**config.mk**
```make
export PLATFORM = ihp-sg13g2
export DESIGN_NAME = async_fifo
export DESIGN_NICKNAME = d
export VERILOG_FILES = /design/src/rtl/async_fifo.sv
export SDC_FILE = /design/constraint.sdc
export NUM_CORES = 1
export LEC_CHECK = 0
export ABC_AREA = 1
export BUFFER_PORTS_ARGS = -buffer_cell sg13g2_buf_2
export CORE_MARGIN = 22
export CORE_UTILIZATION = 56
export DETAILED_ROUTE_END_ITERATION = 7
export PLACE_DENSITY = 0.79
export SLEW_MARGIN = 20
export SYNTH_ARGS = -nofsm -noshare
export SYNTH_HDL_FRONTEND = slang
export SYNTH_SLANG_ARGS = --single-unit
```
**constraint.sdc**
```tcl
create_clock -name clk -period 1.1 [get_ports clk]
set_clock_uncertainty 0.15 [all_clocks]
set_input_delay 0 -clock clk [delete_from_list [all_inputs] [get_ports clk]]
set_output_delay 0 -clock clk [all_outputs]
set_load 0.01 [all_outputs]
```
**src/rtl/async_fifo.sv**
```systemverilog
// async_fifo: Gray-pointer FIFO with 2-flop pointer synchronizers.
// Both sides run on one clock, but the write/read domains are kept separate
// so the block can later be split onto two clocks with no structural change.
module async_fifo #(
  parameter int WIDTH     = 8,
  parameter int DEPTH     = 16,
  parameter int PTR_WIDTH = $clog2(DEPTH)
) (
  input  logic             clk,
  input  logic             reset,
  input  logic [WIDTH-1:0] wdata,
  output logic [WIDTH-1:0] rdata,
  input  logic             wr_en,
  input  logic             rd_en,
  output logic             full,
  output logic             empty,
  output logic             wr_error,
  output logic             rd_error
);

  localparam logic [PTR_WIDTH:0] PTR_ONE = {{PTR_WIDTH{1'b0}}, 1'b1};

  // Binary to Gray: adjacent values differ in exactly one bit.
  function automatic logic [PTR_WIDTH:0] bin2gray(input logic [PTR_WIDTH:0] b);
    return b ^ (b >> 1);
  endfunction

  // Storage (not reset)
  logic [WIDTH-1:0] mem_q [DEPTH];

  // Write-domain state
  logic [PTR_WIDTH:0] wptr_q, wptr_d;
  logic [PTR_WIDTH:0] wptr_g_q, wptr_g_d;
  logic [PTR_WIDTH:0] wq1_rptr_q, wq2_rptr_q;
  logic               wr_error_q, wr_error_d;

  // Read-domain state
  logic [PTR_WIDTH:0] rptr_q, rptr_d;
  logic [PTR_WIDTH:0] rptr_g_q, rptr_g_d;
  logic [PTR_WIDTH:0] rq1_wptr_q, rq2_wptr_q;
  logic [WIDTH-1:0]   rdata_q, rdata_d;
  logic               rd_error_q, rd_error_d;

  logic wr_acc, rd_acc;

  // Flags are pure compares of registered pointers; they are pessimistic
  // because the opposite pointer is seen two edges late.
  assign full  = (wptr_g_q == {~wq2_rptr_q[PTR_WIDTH:PTR_WIDTH-1],
                               wq2_rptr_q[PTR_WIDTH-2:0]});
  assign empty = (rptr_g_q == rq2_wptr_q);

  // wr_en and rd_en are judged independently against the current flags.
  assign wr_acc = wr_en & ~full;
  assign rd_acc = rd_en & ~empty;

  // Write-side next state: advance pointer on an accepted write, flag overflow.
  always_comb begin
    wptr_d     = wptr_q;
    wptr_g_d   = wptr_g_q;
    wr_error_d = wr_en & full;
    if (wr_acc) begin
      wptr_d   = wptr_q + PTR_ONE;
      wptr_g_d = bin2gray(wptr_q + PTR_ONE);
    end
  end

  // Read-side next state: advance pointer and load data on an accepted read.
  always_comb begin
    rptr_d     = rptr_q;
    rptr_g_d   = rptr_g_q;
    rdata_d    = rdata_q;
    rd_error_d = rd_en & empty;
    if (rd_acc) begin
      rptr_d   = rptr_q + PTR_ONE;
      rptr_g_d = bin2gray(rptr_q + PTR_ONE);
      rdata_d  = mem_q[rptr_q[PTR_WIDTH-1:0]];
    end
  end

  // Storage write; contents survive reset and are simply discarded by
  // the pointer reset.
  always_ff @(posedge clk) begin
    if (wr_acc) mem_q[wptr_q[PTR_WIDTH-1:0]] <= wdata;
  end

  // Write pointer, its Gray copy and the overflow flag.
  always_ff @(posedge clk or posedge reset) begin
    if (reset) begin
      wptr_q     <= '0;
      wptr_g_q   <= '0;
      wr_error_q <= 1'b0;
    end else begin
      wptr_q     <= wptr_d;
      wptr_g_q   <= wptr_g_d;
      wr_error_q <= wr_error_d;
    end
  end

  // Read pointer, its Gray copy, read data and the underflow flag.
  always_ff @(posedge clk or posedge reset) begin
    if (reset) begin
      rptr_q     <= '0;
      rptr_g_q   <= '0;
      rdata_q    <= '0;
      rd_error_q <= 1'b0;
    end else begin
      rptr_q     <= rptr_d;
      rptr_g_q   <= rptr_g_d;
      rdata_q    <= rdata_d;
      rd_error_q <= rd_error_d;
    end
  end

  // Read Gray pointer into the write domain (2-flop synchronizer).
  always_ff @(posedge clk or posedge reset) begin
    if (reset) begin
      wq1_rptr_q <= '0;
      wq2_rptr_q <= '0;
    end else begin
      wq1_rptr_q <= rptr_g_q;
      wq2_rptr_q <= wq1_rptr_q;
    end
  end

  // Write Gray pointer into the read domain (2-flop synchronizer).
  always_ff @(posedge clk or posedge reset) begin
    if (reset) begin
      rq1_wptr_q <= '0;
      rq2_wptr_q <= '0;
    end else begin
      rq1_wptr_q <= wptr_g_q;
      rq2_wptr_q <= rq1_wptr_q;
    end
  end

  assign rdata    = rdata_q;
  assign wr_error = wr_error_q;
  assign rd_error = rd_error_q;

endmodule

```
### Word-level counts from Yosys, hierarchy flattened

Memory sizes are Yosys's and may differ from the RTL's. A register that Yosys moved wholly into a read port is not among the register bits.
Cells that the tools add are included.

* bitwise operators: 9
* multiplexer cells: 2
* $add $sub $neg: 2
* equal/unequal tests: 2

Operators by type and width (count)
* 5-bit by 1-bit adder with 5-bit output (second input constant): 2
* 5-bit equality test: 2
* 5-bit by 4-bit bitwise XOR with 5-bit output: 2
* 1-bit AND: 4
* 1-bit two-way mux: 2
* 1-bit inverter: 2
* 2-bit inverter: 1

* RAM bits: 128
* output and inout port bits: 12
* register bits after elaboration: 42
* memories: 1

Memory list
* mem_q: depth 16, bits a word 8, rd ports 1, clocked after memory_dff 1, wr ports 1, line 29 `logic [WIDTH-1:0] mem_q [DEPTH];`

### Depth between registers and ports, before layout

Gate-level depths: netlist of run 1.

* depth in word-level cells: 6
* gate-level depth with buffers: 12

### Worst setup path before layout of run 1

OpenSTA, ideal clock, no wires.

* path type: register to register
* start point: reg, netlist name wptr_q[4]
* end point: mem mem_q[10][0]
* setup slack: -70 ps
* cell stages (with the launch flop): 10
* setup time: 117 ps
* arrival: 903 ps
* path buffers: 2
* clock period less this slack: 1170 ps
* cells stage by stage: dfrbpq_1 > xor2_1 > nand2_2 > nor2b_2 > nand2_2 > buf_8 > nand4_1 > buf_4 > nand2_2 > nand2_1

RTL lines (line)
* end, declared: 29

### Worst setup path in the final report of run 1

* start point: reg wptr_g_q[3]
* end point: mem mem_q[7][6]

* cells in the longest elaborated chain, start to end: 5

Ends and longest elaborated chain
* start, declared: line 33 `logic [PTR_WIDTH:0] wptr_g_q, wptr_g_d;`
* start signal, assigned: line 94 `wptr_g_q <= wptr_g_d;`
* 5-bit equality test: line 48 `assign full = (wptr_g_q == {~wq2_rptr_q[PTR_WIDTH:PTR_WIDTH-1],`
* 1-bit inverter: line 53 `assign wr_acc = wr_en & ~full;`
* 1-bit AND: line 53
* 1-bit two-way mux: line 83 `if (wr_acc) mem_q[wptr_q[PTR_WIDTH-1:0]] <= wdata;`
* 1-bit two-way mux (implied by the code): line 83

Every way passes these cells.

==> metrics.yaml, run 1 <==
cts:
  cts_root_buf: "buf_8"
  cts_made_buffers: 49
  clock_path_buffers: 3
  cts_max_level: 5
  clk_latency_ns: 0.38
  cts_tree: "done"
  cts.sinks: 176
  clkTransAtPathRegs_ns: 0.03
power:
  power_per_cell_area_nw_per_um2: 1430
  p_leak_nw: 650
  p_sw_mw: 9.66
  p_seq_share_pct: 42.8
  p_clk_share_pct: 20.4
  comb_power_share_pct: 36.8
  swShare_pct: 30.0
  intPower_mw: 22.6
  peakVddDrop_v: 0.0131
global_routing:
  grt_antenna_before_repair: 0
  overflow: 0
  track_usage_pct: 11.4
  grt_pass1_vias: 8257
  grt_pass1_wl_microns: 59300
  grt_max_degree: 17
flow_run:
  drv_cap: 0
place:
  hpwl_microns: 26000
  dp_cells: 1339
  post-place-ws_ns: -0.396
  port_buffers: 23
  placed_cell_area_sq_um: 18800
  gp_congestion: 0.477
timing:
  worst_slew_pin_slew_ns: 0.255
  fanout_violations: 1
  rsz0062_at_grt: "true"
  min_period_over_period_pct: 139
  whs_ns: 0.0373
  setup_tns_ns: -48.55
  maxSlewViolCount: 0
  fmax_mhz: 653
  finalHoldViolCount: 0
  fin_ws_ns: -0.431
  setup_violations: 157
  slew_headroom_pct: 89.8
  finalCriticalPeriod_ns: 1.53
route:
  vias_per_cell: 6.25
  ant_nets: 0
  routedWlPerCell_microns: 30.3
  routed_wl_microns: 43700
  drt-initial-drc-count: 914
  first_pass_iters: 5
  wl_metal3_microns: 16900
  drc_errors: 0
  wl_metal2_microns: 21700
  num_vias: 9030
  metal4_length_microns: 4730
final_layout:
  final_cells: 1445
  fillCellCount: 999
  drive_above_1_share_pct: 31.6
  antenna_cells: 0
  syn_to_final_growth_pct: 37.4
  nets: 1443
  final_cell_area_sq_um: 22600
worst_setup_path:
  worstPathCellList: "xor2_1 > nand3_1 > nor2_2 > buf_2 > nor3_2 > buf_8 > buf_8 > buf_16 > nand3_1 > nand2_1"
  slowest_stage: "dfrbpq_1"
  worstSetupPathType: "reg -> reg"
  worstPathArrival_ns: 1.64
  critPathLaunchType: "register"
  cp_num_buf_inv: 4
  cp_max_fo: 8
  reg2reg_from: "wptr_g_q[3]"
  r2r_setup_slack_ns: -0.43
  r2r.worst_path.cells: 10
  cp.required_ns: 1.21
  r2r_end: "mem_q[7][6]"
  cpPeakStageDelay_ns: 0.20
  end_kind: "register"
  crit_family: "simple AND/OR/NAND/NOR gates"
run_status:
  violations: "fanout limit, setup timing"
  outcome: "finished with violations"
logic_synthesis:
  syn_area_sq_um: 16400
  syn_avg_cell_area_sq_um: 15.3
  ys_ff_latch: 176
  ys_seq_area_share_pct: 52.5
  yosys_warnings: 1
  ys_types: 28
  syn-instance-count: 1076
die:
  core_sq_um: 29100
  die_height_microns: 215
  dieArea_sq_um: 46300
  taps: 0
  io_pins: 24
  rows: 45
  die_x_microns: 215
  initial_utilization_pct: 56.5
min_path:
  whs_path_depth: 0
  min_to: "rq2_wptr_q[4]"
  hold_start: "rq1_wptr_q[4]"
  hp-class: "reg -> reg"
-- Yosys cell counts (all sizes together) --
library cell	n	area, sq um
nand2	379	2790
nand3	197	1790
dfrbpq	176	8620
buf	89	1150
inv	53	325
nor2	44	341
a21oi	35	318
nand2b	32	290
nor2b	17	158
nand4	16	174
xnor2	16	232
o21ai	9	81.6
nor3	7	85.3
xor2	3	43.5
and2	1	9.07
nand3b	1	12.7
tiehi	1	7.26
-- cells by family after synthesis --
| logic type | after synthesis | synth area share [%] |
|---|---|---|
| AOI/OAI and AO/OA | 44 | 2.43 |
| and+or+nand+nor | 694 | 34.4 |
| DFF | 176 | 52.5 |
| other | 1 | 0.0442 |
| buffers and inverters | 142 | 8.96 |
| xor gates and xnor gates | 19 | 1.68 |
-- timing repair --
item	CTS	global route
setup buffers	23	17
hold endpoints to repair	190	1
gates cloned	0	0
pin swaps	80	63
resized for setup	169	111
hold buffers	11	1
endpoints found under the setup margin	156	157
-- routing by layer --
metal   GRT usage [%]  share of wire (%)
Metal3           16.7                 39
Metal4          0.234                 11
Metal2           30.3                 50
Metal5          0.122               0.75
-- layout make-up --
| cell class | count | area (sq um) | area share, % |
|---|---|---|---|
| clock inverters | 16 | 87.1 | 0.386 |
| flip-flops and latches | 176 | 8630 | 38.3 |
| inverters | 53 | 337 | 1.50 |
| repair buffers | 266 | 3970 | 17.6 |
| clock buffers | 49 | 1500 | 6.67 |
| tie cells | 128 | 929 | 4.12 |
| multi-input cells | 757 | 7100 | 31.5 |
-- cells in the final DEF (no fill, tap or decap), types with 22 or more instances in the layout --
| master | instances |
|---|---|
| buf_8 | 87 |
| nand2_1 | 191 |
| nand2_2 | 188 |
| nand2b_1 | 31 |
| buf_4 | 24 |
| buf_1 | 92 |
| buf_2 | 64 |
| nor2_1 | 22 |
| dfrbpq_1 | 169 |
| nand3_1 | 197 |
| a21oi_1 | 28 |
| tiehi | 128 |
| nor2_2 | 22 |
| buf_16 | 36 |
| inv_1 | 58 |
-- how the worst max path moves through the flow --
stage | start | end | slack, ns | depth (start not counted)
3_3_place_gp | rptr_q[1] | rdata[3] | -0.27 | 10
5_1_grt | wptr_g_q[3] | mem_q[3][1] | -0.47 | 9
3_5_place_dp | rptr_q[0] | rdata[5] | -0.40 | 12
2_1_floorplan | wptr_q[1] | mem_q[14][0] | -0.05 | 8
6_report | wptr_g_q[3] | mem_q[7][6] | -0.43 | 10
4_1_cts | rptr_q[0] | rdata[5] | -0.24 | 12
-- worst register-to-register path: stages (launching register included) --
cell	delay, ns
dfrbpq_1	0.20
xor2_1	0.16
nand3_1	0.15
nor2_2	0.16
buf_2	0.13
nor3_2	0.05
buf_8	0.12
buf_8	0.10
buf_16	0.07
nand3_1	0.04
nand2_1	0.09
-- state kept, by name, indices dropped and copies added (netlist names) --
signal      cells
wptr_g_q        4
wq1_rptr_q      5
wr_error        1
rptr_g_q        4
rq2_wptr_q      5
rptr_q          5
mem_q         128
wptr_q          5
rd_error        1
rdata           8
rq1_wptr_q      5
wq2_rptr_q      5
-- stage by stage --
step	power, mW	util, %
floorplan	18.8	-
global placement	21.9	64.7
detailed placement	22.2	64.7
CTS	30.1	74.7
global route	33.4	77.6
finish	32.2	77.6
-- power by group through the flow --
stage                     clock network [mW]  registers, mW  logic (mW)
final                                   6.58           13.8        11.9
after global routing                    6.84           14.0        12.6
after detailed placement                   0           13.6        8.59
after global placement                     0           13.5        8.35
after floorplan                            0           13.3        5.52
after CTS                               6.49           13.7        9.96
Note: power is estimated with default switching activity, not from simulation.
==> inputs of run 2 (changes only) <==
- CAP_MARGIN: unset -> 20
- CORE_UTILIZATION: 56 -> 62
- PLACE_DENSITY: 0.79 -> 0.83
- clock period: 1.1 -> 1.6 ns (I/O delays scaled with it)
==> run 2 against run 1 <==
Effect of this change:
- the flow finishes with violations (fanout limit)
- die area fell by 7.7%
- sequential power shrank 32%
- final area is 14% lower
- maximum frequency is 1.8% lower
- register-to-register slack gained 0.47 ns
- cell count decreased by 6.4%
- routed wire length fell by 20%
- sequential share of layout area rose by 6.1 points
- clock-buffer cell count did not move
- via count fell by 12%
- global-route usage is 0.51 points lower
==> metrics.yaml, run 2 (synthesized netlist as in run 1, its figures left out) <==
run_status:
  outcome: "finished with violations"
  violations: "fanout limit"
final_layout:
  nets: 1350  # -6.4%
  syn_to_final_growth_pct: 18.4
  fillCellCount: 1138  # +14%
  final_common_cell: "nand2_1"
  final_cell_mix: "nand2_1, nand3_1, dfrbpq_1, tiehi, buf_1"
  final_cell_area_sq_um: 19400  # -14%
  final_cells: 1352  # -6.4%
  largest_reg_flops: 128  # unchanged
  antenna_cells: 0  # unchanged
  drive_above_1_share_pct: 10.8  # -21 points
timing:
  worst_slew_pin_slew_ns: 0.353  # +0.0984 ns
  fin_ws_ns: 0.0411  # +0.473 ns
  maxSlewViolCount: 0  # unchanged
  setup_violations: 0  # -100%
  finalCriticalPeriod_ns: 1.56  # +0.0274 ns
  fanout_violations: 1  # unchanged
  slew_headroom_pct: 85.9  # -3.9 points
  finalHoldViolCount: 0  # unchanged
  fmax_mhz: 641  # -1.8%
  min_period_over_period_pct: 97.4  # -42 points
  whs_ns: 0.0418  # +0.00457 ns
worst_setup_path:
  worstSetupPathType: "reg -> reg"
  r2r_setup_slack_ns: 0.04  # +0.47 ns
  cp_max_fo: 8  # unchanged
  end_kind: "register"
  critPathLaunchType: "register"
  worstPathCellList: "inv_1 > nor2_1 > buf_1 > buf_1 > nand3_1 > nand2_1"
  r2r_end: "mem_q[5][4]"
  slowest_stage: "nor2_1"
  cp.required_ns: 1.70  # +0.49 ns
  r2r.worst_path.cells: 6  # -4
  reg2reg_from: "wptr_q[2]"
  path_common_cell: "buf_1"
  cpPeakStageDelay_ns: 0.31  # +0.11 ns
  worstPathArrival_ns: 1.66  # +0.02 ns
place:
  placed_cell_area_sq_um: 17500  # -7.2%
  port_buffers: 23  # unchanged
  post-place-ws_ns: -0.0748  # +0.321 ns
  gp_congestion: 0.505  # +5.8%
  dp_cells: 1268  # -5.3%
  hpwl_microns: 24800  # -4.4%
route:
  vias_per_cell: 5.91  # -5.5%
  drt-initial-drc-count: 680  # -26%
  drc_errors: 0  # unchanged
  routed_wl_microns: 35200  # -20%
  ant_nets: 0  # unchanged
  routedWlPerCell_microns: 26.0  # -14%
  first_pass_iters: 5  # unchanged
  num_vias: 7984  # -12%
die:
  dieArea_sq_um: 42800  # -7.7%
  rows: 42  # -6.7%
  core_sq_um: 25800  # -11%
  die_x_microns: 207  # -3.9%
  taps: 0  # unchanged
  initial_utilization_pct: 63.8  # +7.3 points
  die_height_microns: 207  # -3.9%
  io_pins: 24  # unchanged
power:
  p_leak_nw: 517  # -20%
  swShare_pct: 28.4  # -1.5 points
  finalPower_mw: 19.0  # -41%
  p_clk_share_pct: 23.4  # +3.0 points
  power_per_cell_area_nw_per_um2: 976  # -32%
  p_seq_share_pct: 49.3  # +6.5 points
  peakVddDrop_v: 0.0260  # +98%
  intPower_mw: 13.6  # -40%
  comb_power_share_pct: 27.3  # -9.5 points
  p_sw_mw: 5.40  # -44%
global_routing:
  grt_max_degree: 17  # unchanged
  track_usage_pct: 10.9  # -0.51 points
  overflow: 0  # unchanged
  grt_antenna_before_repair: 0  # unchanged
  grt_pass1_wl_microns: 53300  # -10%
  grt_pass1_vias: 7767  # -5.9%
cts:
  clk_latency_ns: 0.38  # about the same
  cts_tree: "done"
  cts_max_level: 5  # unchanged
  clock_path_buffers: 3  # unchanged
  clkTransAtPathRegs_ns: 0.03  # about the same
  cts_root_buf: "buf_8"
  cts.sinks: 176  # unchanged
  cts_made_buffers: 49  # unchanged
min_path:
  min_to: "wq2_rptr_q[4]"
  whs_path_depth: 0  # unchanged
  hold_start: "wq1_rptr_q[4]"
  hp-class: "reg -> reg"
flow_run:
  drv_cap: 0  # unchanged
## run 2: worst max path at each step
stage / startpoint / end / slack (ns) / cells after the start
floorplan: reset / rd_error / 0.40 / 1
global placement: wptr_q[4] / mem_q[12][1] / 0.11 / 9
detailed placement: wptr_q[4] / mem_q[5][1] / -0.07 / 10
CTS: wptr_g_q[3] / mem_q[15][0] / 0.009 / 9
global route: wptr_q[2] / mem_q[5][4] / -0.03 / 6
finish: wptr_q[2] / mem_q[5][4] / 0.04 / 6
## run 2: timing repair
action,in CTS,in global routing
setup buffers,3,16
hold endpoints to repair,165,0
resized for setup,2,15
gates cloned,0,0
setup endpoints to repair,8,109
pin swaps,2,8
hold buffers,11,0
## run 2: layout make-up
cell class / instances / area (sq um) / area share, %
multi-input cells: 757 / 6330 / 32.6
tie cells: 128 / 929 / 4.78
clock inverters: 16 / 87.1 / 0.448
inverters: 53 / 325 / 1.67
clock buffers: 49 / 1500 / 7.73
repair buffers: 173 / 1650 / 8.46
flip-flops and latches: 176 / 8620 / 44.3
## run 2: per-layer routing
layer	global-route usage (%)	wire [microns]	up-vias
Metal5	0.0246	78	-
Metal4	0.532	2490	10
Metal3	16.9	15100	359
Metal2	27.6	17500	3637
Metal1	-	-	3978
## run 2: critical path, delay by kind of cell (launching register included)
kind,cells,cell delay [ns]
buffers and inverters,3,0.58
AND/OR/NAND/NOR,3,0.49
flip-flops,1,0.21
## run 2: stage by stage
step / util [%] / TNS (ns)
after global routing: 75.5 / -0.112
after CTS: 74.8 / 0
final: 75.5 / 0
after detailed placement: 67.8 / -0.496
after global placement: 67.7 / 0
after floorplan: - / 0
## run 2: power groups by stage
| stage | Sequential, mW | Combinational (mW) | Clock, mW |
|---|---|---|---|
| final | 9.36 | 5.18 | 4.45 |
| after floorplan | 9.10 | 3.72 | 0 |
| after detailed placement | 9.37 | 4.85 | 0 |
| after global placement | 9.33 | 4.71 | 0 |
| after CTS | 9.34 | 4.97 | 4.46 |
| after global routing | 9.49 | 5.68 | 4.65 |
